### src/rtl/memory_slot_arbiter_pkg.sv
// Shared definitions for the memory slot arbiter: owner encoding and slot length.
package mem_slot_pkg;

    localparam int SLOT_TICKS = 4;

    typedef enum logic [2:0] {
        OWN_CPU    = 3'd0,
        OWN_VIDEO  = 3'd1,
        OWN_SOUND  = 3'd2,
        OWN_DSKINT = 3'd3,
        OWN_DSKEXT = 3'd4
    } ownerT;

    // Bit positions inside the non-CPU request vector.
    localparam int REQ_VIDEO  = 0;
    localparam int REQ_SOUND  = 1;
    localparam int REQ_DSKINT = 2;
    localparam int REQ_DSKEXT = 3;

endpackage

### src/rtl/memory_slot_arbiter_slot_picker.sv
// Next-slot owner selection: CPU on even slots, fixed priority with a
// round-robin disk tie-break on video-side slots.
module slot_picker
    import mem_slot_pkg::*;
(
    input  logic [3:0] reqVec,
    input  logic       parity,
    input  logic       rrLast,
    output ownerT      nextOwner,
    output logic       nextRrLast
);

    // parity is that of the slot being chosen; rrLast=1 means dskExt won last.
    always_comb begin
        nextOwner  = OWN_CPU;
        nextRrLast = rrLast;
        if (parity) begin
            if (reqVec[REQ_VIDEO]) begin
                nextOwner = OWN_VIDEO;
            end else if (reqVec[REQ_SOUND]) begin
                nextOwner = OWN_SOUND;
            end else if (reqVec[REQ_DSKINT] && reqVec[REQ_DSKEXT]) begin
                nextOwner  = rrLast ? OWN_DSKINT : OWN_DSKEXT;
                nextRrLast = ~rrLast;
            end else if (reqVec[REQ_DSKINT]) begin
                nextOwner  = OWN_DSKINT;
                nextRrLast = 1'b0;
            end else if (reqVec[REQ_DSKEXT]) begin
                nextOwner  = OWN_DSKEXT;
                nextRrLast = 1'b1;
            end
        end
    end

endmodule

### src/rtl/memory_slot_arbiter.sv
// Time-slot scheduler for the shared RAM/ROM bus: alternating CPU and
// video-side slots of four clk8 ticks, with address mux and ack generation.
module memory_slot_arbiter
    import mem_slot_pkg::*;
#(
    parameter int ADDR_W = 22
) (
    input  logic              clk32,
    input  logic              _systemReset,
    input  logic              clk8_en_p,
    input  logic              _cpuAS,
    input  logic [ADDR_W-1:0] cpuAddr,
    input  logic              videoReq,
    input  logic              soundReq,
    input  logic              dskIntReq,
    input  logic              dskExtReq,
    input  logic [ADDR_W-1:0] videoAddr,
    input  logic [ADDR_W-1:0] soundAddr,
    input  logic [ADDR_W-1:0] dskReadAddrInt,
    input  logic [ADDR_W-1:0] dskReadAddrExt,
    output logic [ADDR_W-1:0] memoryAddr,
    output logic              cpuBusControl,
    output logic              videoBusControl,
    output logic              memoryLatch,
    output logic [2:0]        slotOwner,
    output logic              videoAck,
    output logic              soundAck,
    output logic              dskReadAckInt,
    output logic              dskReadAckExt,
    output logic              cpuAck
);

    logic [1:0] phase;
    logic       parity;
    ownerT      owner;
    logic       rrLast;
    logic       slotEnd;
    logic [3:0] reqVec;
    ownerT      nextOwner;
    logic       nextRrLast;

    assign slotEnd     = clk8_en_p && (phase == 2'(SLOT_TICKS - 1));
    assign memoryLatch = slotEnd;

    assign cpuAck        = slotEnd && (owner == OWN_CPU)    && !_cpuAS;
    assign videoAck      = slotEnd && (owner == OWN_VIDEO)  && videoReq;
    assign soundAck      = slotEnd && (owner == OWN_SOUND)  && soundReq;
    assign dskReadAckInt = slotEnd && (owner == OWN_DSKINT) && dskIntReq;
    assign dskReadAckExt = slotEnd && (owner == OWN_DSKEXT) && dskExtReq;

    // A request just acked is still high this cycle; keep it out of the next pick.
    assign reqVec[REQ_VIDEO]  = videoReq  && !videoAck;
    assign reqVec[REQ_SOUND]  = soundReq  && !soundAck;
    assign reqVec[REQ_DSKINT] = dskIntReq && !dskReadAckInt;
    assign reqVec[REQ_DSKEXT] = dskExtReq && !dskReadAckExt;

    slot_picker uPicker (
        .reqVec     (reqVec),
        .parity     (~parity),
        .rrLast     (rrLast),
        .nextOwner  (nextOwner),
        .nextRrLast (nextRrLast)
    );

    always_ff @(posedge clk32 or negedge _systemReset) begin
        if (!_systemReset) begin
            phase  <= 2'd0;
            parity <= 1'b0;
            owner  <= OWN_CPU;
            rrLast <= 1'b1;
        end else if (clk8_en_p) begin
            phase <= phase + 2'd1;
            if (slotEnd) begin
                parity <= ~parity;
                owner  <= nextOwner;
                rrLast <= nextRrLast;
            end
        end
    end

    always_comb begin
        memoryAddr = cpuAddr;
        case (owner)
            OWN_VIDEO:  memoryAddr = videoAddr;
            OWN_SOUND:  memoryAddr = soundAddr;
            OWN_DSKINT: memoryAddr = dskReadAddrInt;
            OWN_DSKEXT: memoryAddr = dskReadAddrExt;
            default:    memoryAddr = cpuAddr;
        endcase
    end

    assign slotOwner       = owner;
    assign cpuBusControl   = (owner == OWN_CPU);
    assign videoBusControl = !cpuBusControl;

endmodule
### config.mk
export PLATFORM = ihp-sg13g2
export DESIGN_NAME = memory_slot_arbiter
export DESIGN_NICKNAME = d
export VERILOG_FILES = /design/src/rtl/memory_slot_arbiter_pkg.sv /design/src/rtl/memory_slot_arbiter_slot_picker.sv /design/src/rtl/memory_slot_arbiter.sv
export SDC_FILE = /design/constraint.sdc
export NUM_CORES = 1
export LEC_CHECK = 0
export ABC_AREA = 0
export BUFFER_PORTS_ARGS = -buffer_cell sg13g2_buf_2
export CORE_ASPECT_RATIO = 0.75
export CORE_UTILIZATION = 31
export DETAILED_ROUTE_END_ITERATION = 8
export PLACE_DENSITY = 0.78
export SETUP_SLACK_MARGIN = 0.2
export SYNTH_ARGS = -nofsm -noshare
export SYNTH_HDL_FRONTEND = slang
export SYNTH_SLANG_ARGS = --single-unit
### constraint.sdc
create_clock -name clk32 -period 1.2 [get_ports clk32]
set_clock_uncertainty 0.2 [all_clocks]
set_input_delay 0 -clock clk32 [delete_from_list [all_inputs] [get_ports clk32]]
set_output_delay 0 -clock clk32 [all_outputs]
set_load 0.02 [all_outputs]
## After elaboration in Yosys (flattened, before gate mapping)

Index checks and enable logic that the tools add are counted.

- Reductions and logical operators: 26
- Div/mod/pow operators: 0
- Shift operators: 0
- $add $sub $neg: 1
- Multipliers: 0
- Eq/ne operators: 5
- Order comparisons: 0
- Bitwise operators: 4
- Multiplexer cells: 11

Operators by type and width:

| kind | count |
|---|---|
| $pmux W22 S4 | 1 |
| $mux W3 | 7 |
| $logic_and A1 B1 Y1 | 16 |
| $eq A3 B2 Y1 const B | 2 |
| $logic_not A1 Y1 | 6 |
| $reduce_and A6 Y1 | 1 |
| $not A1 Y1 | 4 |
| $eq A3 B1 Y1 const B | 1 |
| $eq A3 B3 Y1 const B | 1 |
| $logic_not A3 Y1 | 1 |
| $mux W1 | 3 |
| $reduce_bool A3 Y1 | 1 |
| $add A2 B1 Y2 const B | 1 |
| $eq A2 B2 Y1 const B | 1 |
| $reduce_and A2 Y1 | 1 |

- Bits in read-only memories: 0
- Memory bits (writable): 0
- Input bits: 118
- Flip-flop bits (word level): 7
- Memories: 0
- Output and inout port bits: 33
- Word-level logic and storage cells: 51
- Bits in latches: 0

## Depth between registers and ports, before layout

Gate-level depths: netlist of run 1.

- Word-level depth: 12
- Gate-level depth with buffers: 7

## Modules after synthesis

Synthesis of run 1 repeated with hierarchy kept, for this count alone.

- Cells, all modules: 237
- Area total of the unflattened synthesis: 3167.9 µm²

Modules (own cells, without submodules):

| module | area an instance (µm²) | cells an instance | times used | sequential area each (µm²) |
|---|---|---|---|---|
| memory_slot_arbiter | 3042.7 | 223 | 1 | 342.9 |
| slot_picker | 125.2 | 14 | 1 | 0.0 |

## Worst setup path before layout of run 1

Ideal clock, no wire load.

- Path type: reg2reg
- Start: reg owner[0] (netlist: slotOwner[0])
- End: reg rrLast
- Library setup time: 0.122 ns
- Arrival: 0.973 ns
- Cell stages (with the launch flop): 7
- Buffers on the path: 1
- Setup slack: -0.095 ns
- Clock period less this slack: 1.295 ns
- Data required time: 0.878 ns
- Cells stage by stage: dfrbpq_1 nor2b_1 and2_1 buf_8 o21ai_1 a221oi_1 mux2_1

- Cells in the longest elaborated chain, start to end: 8
- Elaborated cells between the ends (all ways): 27

Ends and longest elaborated chain:

| element | RTL line | source |
|---|---|---|
| start, declared | memory_slot_arbiter.sv:35 | `ownerT owner;` |
| start signal, assigned | memory_slot_arbiter.sv:75 | `owner <= nextOwner;` |
| $eq A3 B2 Y1 or $eq A3 B3 Y1 (tied branches) | memory_slot_arbiter.sv:48, memory_slot_arbiter.sv:49 |  |
| $logic_and A1 B1 Y1, on equally long branches (2 in a row) | memory_slot_arbiter.sv:48, memory_slot_arbiter.sv:49 |  |
| $logic_not A1 Y1, on equally long branches | memory_slot_arbiter.sv:54, memory_slot_arbiter.sv:55 |  |
| $logic_and A1 B1 Y1, on equally long branches | memory_slot_arbiter.sv:54, memory_slot_arbiter.sv:55 |  |
| $logic_and A1 B1 Y1 | memory_slot_arbiter_slot_picker.sv:22 | `end else if (reqVec[REQ_DSKINT] && reqVec[REQ_DSKEXT]) begin` |
| $reduce_bool A3 Y1 (no line) | n/a |  |
| $reduce_and A6 Y1 (no line) | n/a |  |
| end signal, assigned | memory_slot_arbiter.sv:76 | `rrLast <= nextRrLast;` |
| end, declared | memory_slot_arbiter.sv:36 | `logic rrLast;` |

Parallel ways exist; a longest one is shown, timed or not.
A chain may end at the register's enable or synchronous reset.

## Final worst setup path of run 1

Same ends and word-level chain as after synthesis.

==> metrics.yaml, run 1 <==
outcome: "finished, violations left"
failed_checks: "setup timing"
dieArea_um2: 12300
wl_metal3_um: 4570
synth_nets: 274
synth_xor_area_frac: 0.0327
num_antenna_cells: 0
grt_pass1_vias: 2009
area_growth_pct: 133
synth.avg_cell_area_um2: 11.4
leakage_nw: 122
final_cell_mix: "160 x buf_2, 45 x a22oi_1, 24 x nand3_1, 23 x buf_8, 23 x buf_1"
period_share: 1.11
grt_max_degree: 9
stdcell_area_um2: 4150
ys_ff_latch: 7
grt_antenna_before_repair: 0
synth_cell_types: 25
timing_worst_setup_path_type: "reg -> reg"
core_um2: 5250
worstHoldStart: "cpuAddr[3]"
hold_violations: 0
path_max_fanout: 4
place_area_um2: 3260
cts.sinks: 7
clock-root-buffer: "buf_4"
synth_comb_area_leader: "compound AO/OA/AOI/OAI gates"
r2r_start: "slotOwner[0]"
io_buffers: 150
remaining_drc_errors: 0
rr_worst_depth: 7
post_drt_wl_per_cell_um: 30.0
syn_inst: 156
top_layer_used: "Metal4"
syn-cell-area_um2: 1780
hold_depth: 4
cp.arrival_ps: 1170
fin_crit_ps: 1330
cp.required_ps: 1040
grt_overflow: 0
drv_fanout: 0
hold_end: "memoryAddr[3]"
synth_seq_area_share: 0.193
initial_utilization: 0.338
dp.final_hpwl_um: 7580
nNetsFinal: 479
end_kind: "flop"
timing.rr.end: "rrLast"
synth_compound_area_frac: 0.333
setup_ws_ps: -127
slew_headroom: 0.911
hp-class: "in -> out"
die_height_um: 101
tightest_slew_ps: 222
cts_buffer_depth: 2
wl_metal2_um: 5540
wl_metal4_um: 703
timing.fmax_ghz: 0.753
clk_pin_slew_ps: 40
tap_cells: 0
rsz0062_at_grt: "true"
worstSkewPairLatency_ps: 170
ir_worst_vdd_mv: 5.98
cts_made_buffers: 3
vias_per_cell: 5.88
synth_simple_gate_area_share: 0.321
power.density_nw_per_um2: 947
fin_setup_tns_ps: -2360
slew_viol_final: 0
die_w_um: 122
final_layout_size_suffix_gt1_frac: 0.628
rows: 16
num_vias: 2117
synth_warnings: 1
grt_pass1_wl_um: 14700
htreeDepth: 1
reg2reg_slack_ps: -130
cp-start-kind: "flop"
maxCapViolCount: 0
synthMuxAreaShare: 0.0102
grt_use_total: 0.109
drt.antenna.violating_nets: 0
cts_tree: "done"
routed_wl_um: 10800
drt_first_pass_iters: 4
final_common_cell: "buf_2"
dr.first_iter.drc_count: 190
io_pins: 151
setup_viol: 32
gp_congestion: 0.607
## metal layers
layer,vias up,GRT usage
Metal5,-,0
Metal4,0,0.00369
Metal2,1015,0.294
Metal3,105,0.161
Metal1,997,-
## flip-flops by register name (all words and copies together) (netlist names)
signal and flops:
phase 2, slotOwner 3, parity 1, rrLast 1
## Yosys cell counts (all sizes together)
cell | instances | area (um2)
a22oi | 45 | 488
nand2 | 26 | 189
nand3 | 24 | 218
buf | 15 | 151
dfrbpq | 7 | 343
inv | 7 | 43.5
and2 | 5 | 45.4
nor2 | 5 | 36.3
o21ai | 5 | 45.4
a21o | 2 | 25.4
a21oi | 2 | 18.1
and3 | 2 | 25.4
nor3 | 2 | 25.4
xnor2 | 2 | 29.0
xor2 | 2 | 29.0
a221oi | 1 | 14.5
mux2 | 1 | 18.1
nand2b | 1 | 9.07
nand3b | 1 | 12.7
nor2b | 1 | 9.07
## through the flow
step | util | hold WS, ps | power (W) | cells | setup WS [ps]
final | 0.789 | 23.5 | 0.00392 | 360 | -127
after CTS | 0.755 | -39.4 | 0.00363 | 350 | -38.7
after global routing | 0.789 | 37.4 | 0.00414 | 360 | -173
after detailed placement | 0.621 | -33.4 | 0.00284 | 319 | -12.1
after floorplan | - | -140 | 0.00185 | 156 | -22.7
after global placement | 0.621 | -41.6 | 0.00281 | 319 | 0.0233
## what timing repair did
item | 4_1_cts | 5_1_grt
resized for setup | 66 | 16
pin swaps | 32 | 20
endpoints found under the hold margin | 14 | 0
setup buffers | 22 | 10
endpoints found under the setup margin | 33 | 34
hold buffers | 5 | 0
## cell type report
type / count / area [um2]
clock buffer: 3 / 43.5
clock inverter: 1 / 5.44
fill: 215 / 1110
inverter: 7 / 47.2
multi-input combinational: 127 / 1340
sequential: 7 / 350
timing repair buffer: 215 / 2360
## worst max-delay path by stage
stage | startpoint | to | slack [ps] | depth (start not counted)
after floorplan | slotOwner[0] | rrLast | -20 | 6
after global placement | phase[0] | slotOwner[1] | 0.02 | 7
after detailed placement | slotOwner[0] | rrLast | -10 | 5
after CTS | slotOwner[0] | memoryAddr[11] | -40 | 7
after global routing | slotOwner[0] | rrLast | -170 | 7
final | slotOwner[0] | rrLast | -130 | 7
## cells by family after synthesis
logic type / after synthesis
buffers and inverters: 22
DFF: 7
and+or+nand+nor: 67
AOI/OAI and AO/OA: 55
xor gates and xnor gates: 4
muxes: 1
## worst max-delay path, cell delays in order (launching register included)
cell	delay, ps
dfrbpq_2	220
nor2_2	60
buf_2	90
nand3_1	50
buf_4	110
nand2_2	40
a221oi_1	220
mux2_1	220
## report_power, final
part           internal (W)  switching, W  total, W
Clock             0.0000939     0.0000619  0.000156
Sequential         0.000472     0.0000614  0.000533
Combinational       0.00163       0.00160   0.00324
No activity file was read; power rests on OpenSTA's default activity.
==> run 2, diff against run 1 <==
Settings changed: CORE_UTILIZATION 31 to 40, PLACE_DENSITY 0.78 to 0.79, SYNTH_HIERARCHICAL set to 1.
==> metrics.yaml, run 2 <==
comb_power_share: 0.863
grt_max_degree: 9
fin_crit_ps: 1500
intPower_w: 0.00298
io_buffers: 150
cts.sinks: 7
timing.fmax_ghz: 0.668
synth_xor_area_frac: 0.0137
final_cell_mix: "149 x buf_2, 37 x buf_1, 32 x nor3_1, 30 x o21ai_1, 27 x buf_8"
switching_power_w: 0.00207
timing_worst_setup_path_type: "reg -> reg"
area_growth_pct: 82.6
ys.flop_type: "dfrbpq_1"
synth_top_area_cell: "mux2_1"
grt.busiest_layer: "Metal2"
routed_wl_um: 13000
synth_compound_area_frac: 0.110
die_w_um: 138
synth_cell_types: 29
largest_reg_flops: 3
clock_power_share: 0.029
reg2reg_slack_ps: -300
place_area_um2: 4590
grt_use_total: 0.0987
synth_warnings: 4
synthMuxAreaShare: 0.143
drt_first_pass_iters: 4
vias_per_cell: 5.98
cp.arrival_ps: 1320
max_stage_delay_ps: 230
ys_top_cells_by_area: "mux2_1 14%, dfrbpq_1 11%, nor3_1 11%"
finalPower_w: 0.00505
grt_pass1_vias: 2654
groute.layer.metal4.usage: 0.00157
setup_viol: 29
rows: 20
power.density_nw_per_um2: 873
wl_metal3_um: 5950
whs_ps: 31.5
final_common_cell: "buf_2"
dpl.cell_count: 416
num_antenna_cells: 0
yosysTopAreaCellShare: 0.143
clk_pin_slew_ps: 30
cts_tree: "done"
rsz0062_at_grt: "true"
dr.first_iter.drc_count: 201
synth_nets: 355
remaining_drc_errors: 0
seqPwrFrac: 0.107
setup_ws_ps: -297
io_pins: 151
clock-root-buffer: "buf_4"
gp_congestion: 0.615
syn-cell-area_um2: 3170
end_kind: "flop"
yosys-top-cells-count: "37 x nor3_1, 30 x o21ai_1, 28 x nor2_1, 25 x mux2_1, 18 x or4_1"
cts_buffer_depth: 2
worstSkewPairLatency_ps: 160
tap_cells: 0
die_height_um: 112
fin_cells: 451
dieArea_um2: 15400
syn_inst: 237
grt.metal2_usage: 0.238
leakage_nw: 191
synth.avg_cell_area_um2: 13.4
synth_simple_gate_area_share: 0.468
metal3_usage: 0.166
drt.antenna.violating_nets: 0
nNetsFinal: 570
path_cells: "nand4_1, nor2_2, nor2b_2, nand2b_2, o21ai_1, o21ai_1, o21ai_1"
drv_fanout: 0
slew_headroom: 0.903
stdcell_area_um2: 5780
synth_seq_area_share: 0.108
cp.required_ps: 1020
outcome: "finished, violations left"
hold_violations: 0
grt_overflow: 0
cp-start-kind: "flop"
slew_viol_final: 0
hp-class: "in -> out"
core_um2: 7730
num_vias: 2696
grt_antenna_before_repair: 0
synth_comb_area_leader: "simple AND/OR/NAND/NOR gates"
post_drt_wl_per_cell_um: 28.9
tightest_slew_ps: 243
swShare: 0.410
period_share: 1.25
maxCapViolCount: 0
path_max_fanout: 4
dp.final_hpwl_um: 9420
wl_metal2_um: 6580
ys_ff_latch: 7
htreeDepth: 1
slowest_stage: "nand4_1"
failed_checks: "setup timing"
crit_top_cell: "o21ai_1"
grt_pass1_wl_um: 17500
wl_metal4_um: 489
synth.most_common_cell: "nor3_1"
ir_worst_vdd_mv: 9.39
initial_utilization: 0.410
cts_made_buffers: 3
final_layout_size_suffix_gt1_frac: 0.568
==> run 2: changes by cell type after synthesis, moves of 9 or more <==
cell	previous run	this run
a22oi_1	45	0
nor3_1	1	37
o21ai_1	5	30
mux2_1	1	25
nand3_1	24	1
nor2_1	5	28
nand2_1	26	5
or4_1	0	18
nor4_2	0	14
buf_1	11	1
buf_8	2	11
==> run 2: what timing repair did <==
item / 4_1_cts / 5_1_grt
endpoints found under the hold margin: 10 / 0
hold buffers: 3 / 0
setup buffers: 8 / 20
pin swaps: 15 / 28
gates resized for setup: 72 / 56
setup endpoints to repair: 36 / 34
==> run 2: kinds of logic after synthesis <==
logic type                Yosys count
DFF                                 7
buffers and inverters              31
and+or+nand+nor                   135
muxes                              25
AOI/OAI and AO/OA                  36
xor gates and xnor gates            3
==> run 2: layer usage <==
layer | share of wire | up-vias
Metal5 | 0 | -
Metal4 | 0.038 | 0
Metal3 | 0.46 | 101
Metal2 | 0.51 | 1286
Metal1 | - | 1309
==> run 2: worst max-delay path: cells and delay by family, from the launching register on <==
kind	cells	cell delay (ps)
flip-flops	1	220
AND/OR/NAND/NOR	4	530
AO/OA/AOI/OAI	3	420
==> run 2: stage by stage <==
stage / setup TNS [ps] / util / worst slack [ps]
after CTS: -1580 / 0.673 / -93.8
after detailed placement: -922 / 0.594 / -69.1
final: -3860 / 0.748 / -297
after global routing: -5510 / 0.748 / -352
after floorplan: -399 / - / -137
after global placement: -153 / 0.594 / -38.4
==> run 2: cell type report <==
class                   instances  area [um2]
multi-input cells             199        2510
repair buffers                236        2840
clock inverters                 1        5.44
clock buffers                   3        43.5
fillers                       330        1950
inverters                       5        34.5
flip-flops and latches          7         352
==> run 2: power groups by stage <==
stage          combinational [W]  clock, W  sequential [W]
3_3_place_gp             0.00297         0        0.000518
6_report                 0.00436  0.000147        0.000543
3_5_place_dp             0.00302         0        0.000519
2_1_floorplan            0.00227         0        0.000532
4_1_cts                  0.00364  0.000147        0.000527
5_1_grt                  0.00458  0.000158        0.000549
==> run 2: worst paths after layout <==
| check | startpoint | cells after the start | to |
|---|---|---|---|
| hold / removal | videoReq | 3 | videoAck |
| setup reg to reg | slotOwner[0] | 7 | rrLast |
| setup / recovery | slotOwner[0] | 7 | rrLast |
| min in group asynchronous | _systemReset | 2 | phase[0] |
| hold reg to reg | parity | 1 | parity |
| max in group asynchronous | _systemReset | 2 | rrLast |
==> run 3, diff against run 2 <==
Settings changed: CAP_MARGIN set to 0, CORE_UTILIZATION 40 to 41, PLACE_DENSITY 0.79 to 0.78.
Clock period 1.2 ns to 1.9 ns, I/O delays scaled along.
==> metrics.yaml, run 3 (synthesized netlist as in run 2, its figures left out) <==
outcome: "complete, no violations"
die_height_um: 111
vias_per_cell: 5.57
timing_worst_setup_path_type: "reg -> out"
setup_viol: 0
period_share: 0.811
clock-root-buffer: "buf_4"
dr.first_iter.drc_count: 161
power.density_nw_per_um2: 502
comb_power_share: 0.810
largest_reg_flops: 3
io_pins: 151
slew_viol_final: 0
io_buffers: 150
cts_made_buffers: 3
dieArea_um2: 15200
place_area_um2: 4310
clk_pin_slew_ps: 30
htreeDepth: 1
fin_setup_tns_ps: 0
seqPwrFrac: 0.149
hp-class: "in -> out"
fin_crit_ps: 1540
tap_cells: 0
timing.fmax_ghz: 0.649
hold_depth: 3
cts.sinks: 7
worstSkewPairLatency_ps: 160
area_growth_pct: 41.1
core_um2: 7240
nNetsFinal: 524
clock_power_share: 0.041
intPower_w: 0.00119
die_w_um: 137
drv_fanout: 0
rr_worst_depth: 8
post_drt_wl_per_cell_um: 25.6
cts_buffer_depth: 2
grt_use_total: 0.0891
slew_headroom: 0.913
grt_overflow: 0
fill_cells: 432
gp_congestion: 0.597
dp.final_hpwl_um: 9060
num_vias: 2255
initial_utilization: 0.438
hold_violations: 0
ir_worst_vdd_mv: 3.45
drt_first_pass_iters: 4
routed_wl_um: 10400
cp.arrival_ps: 1340
num_antenna_cells: 0
cts_tree: "done"
path_max_fanout: 7
stdcell_area_um2: 4470
finalPower_w: 0.00224
cp.required_ps: 1700
final_common_cell: "buf_2"
rows: 19
switching_power_w: 0.00106
drt.antenna.violating_nets: 0
grt_max_degree: 9
post-route-util: 0.617
grt_antenna_before_repair: 0
cp-start-kind: "flop"
swShare: 0.471
end_kind: "primary output"
tightest_slew_ps: 219
final_cell_mix: "160 x buf_2, 37 x nor3_1, 30 x o21ai_1, 28 x nor2_1"
grt_pass1_wl_um: 15600
maxCapViolCount: 0
whs_ps: 14.7
remaining_drc_errors: 0
leakage_nw: 199
grt_pass1_vias: 2417
final_layout_size_suffix_gt1_frac: 0.447
rsz0062_at_grt: "false"
==> run 3: changes by cell type in the layout (fill, tap and decap cells not counted), moves of 8 or more <==
cell / change
buf_1: -12
nor2_1: +16
buf_4: -12
nor2_2: -16
buf_2: +11
buf_8: -27
buf_16: -8
==> run 3: final timing paths <==
| check | startpoint | end | slack [ps] |
|---|---|---|---|
| max in group asynchronous | _systemReset | slotOwner[1] | 1240 |
| setup reg to reg | slotOwner[1] | slotOwner[2] | 410 |
| hold reg to reg | parity | parity | 80 |
| hold / removal | dskIntReq | dskReadAckInt | 10 |
| setup / recovery | slotOwner[0] | memoryAddr[2] | 360 |
| min in group asynchronous | _systemReset | slotOwner[2] | 240 |
==> run 3: cell type report <==
type	instances	area (um2)	area share
multi-input combinational	199	2330	0.521
timing repair buffer	190	1710	0.384
sequential	7	343	0.0767
inverter	5	32.7	0.00731
clock buffer	3	43.5	0.00974
clock inverter	1	5.44	0.00122
==> run 3: metal layers <==
layer / vias up / track usage / wire length [um]
Metal2: 990 / 0.203 / 5030
Metal4: 0 / 0.000303 / 223
Metal5: - / 0 / 0
Metal3: 50 / 0.157 / 5120
Metal1: 1215 / - / -
==> run 3: worst max-delay path: stages (launching register included) <==
cell      delay, ps
dfrbpq_1        240
buf_2           150
buf_1           150
buf_2           150
mux2_1          120
o21ai_1          60
nor4_1          170
buf_2           140
==> run 3: power by group through the flow <==
stage	combinational (W)	sequential, W	clock, W
floorplan	0.00141	0.000331	0
global placement	0.00176	0.000334	0
detailed placement	0.00178	0.000335	0
CTS	0.00179	0.000335	0.0000939
global route	0.00197	0.000342	0.000102
finish	0.00182	0.000335	0.0000920
==> run 3: metrics by stage <==
step	instances	setup WS, ps
2_1_floorplan	237	518
3_3_place_gp	395	456
3_5_place_dp	395	428
4_1_cts	404	251
5_1_grt	405	202
6_report	405	358
==> run 3: what timing repair did <==
action                     CTS  global route
gates resized for setup      0             9
hold endpoints to repair    12             0
setup buffers                0             1
hold buffers                 5             0
setup endpoints to repair    0            17
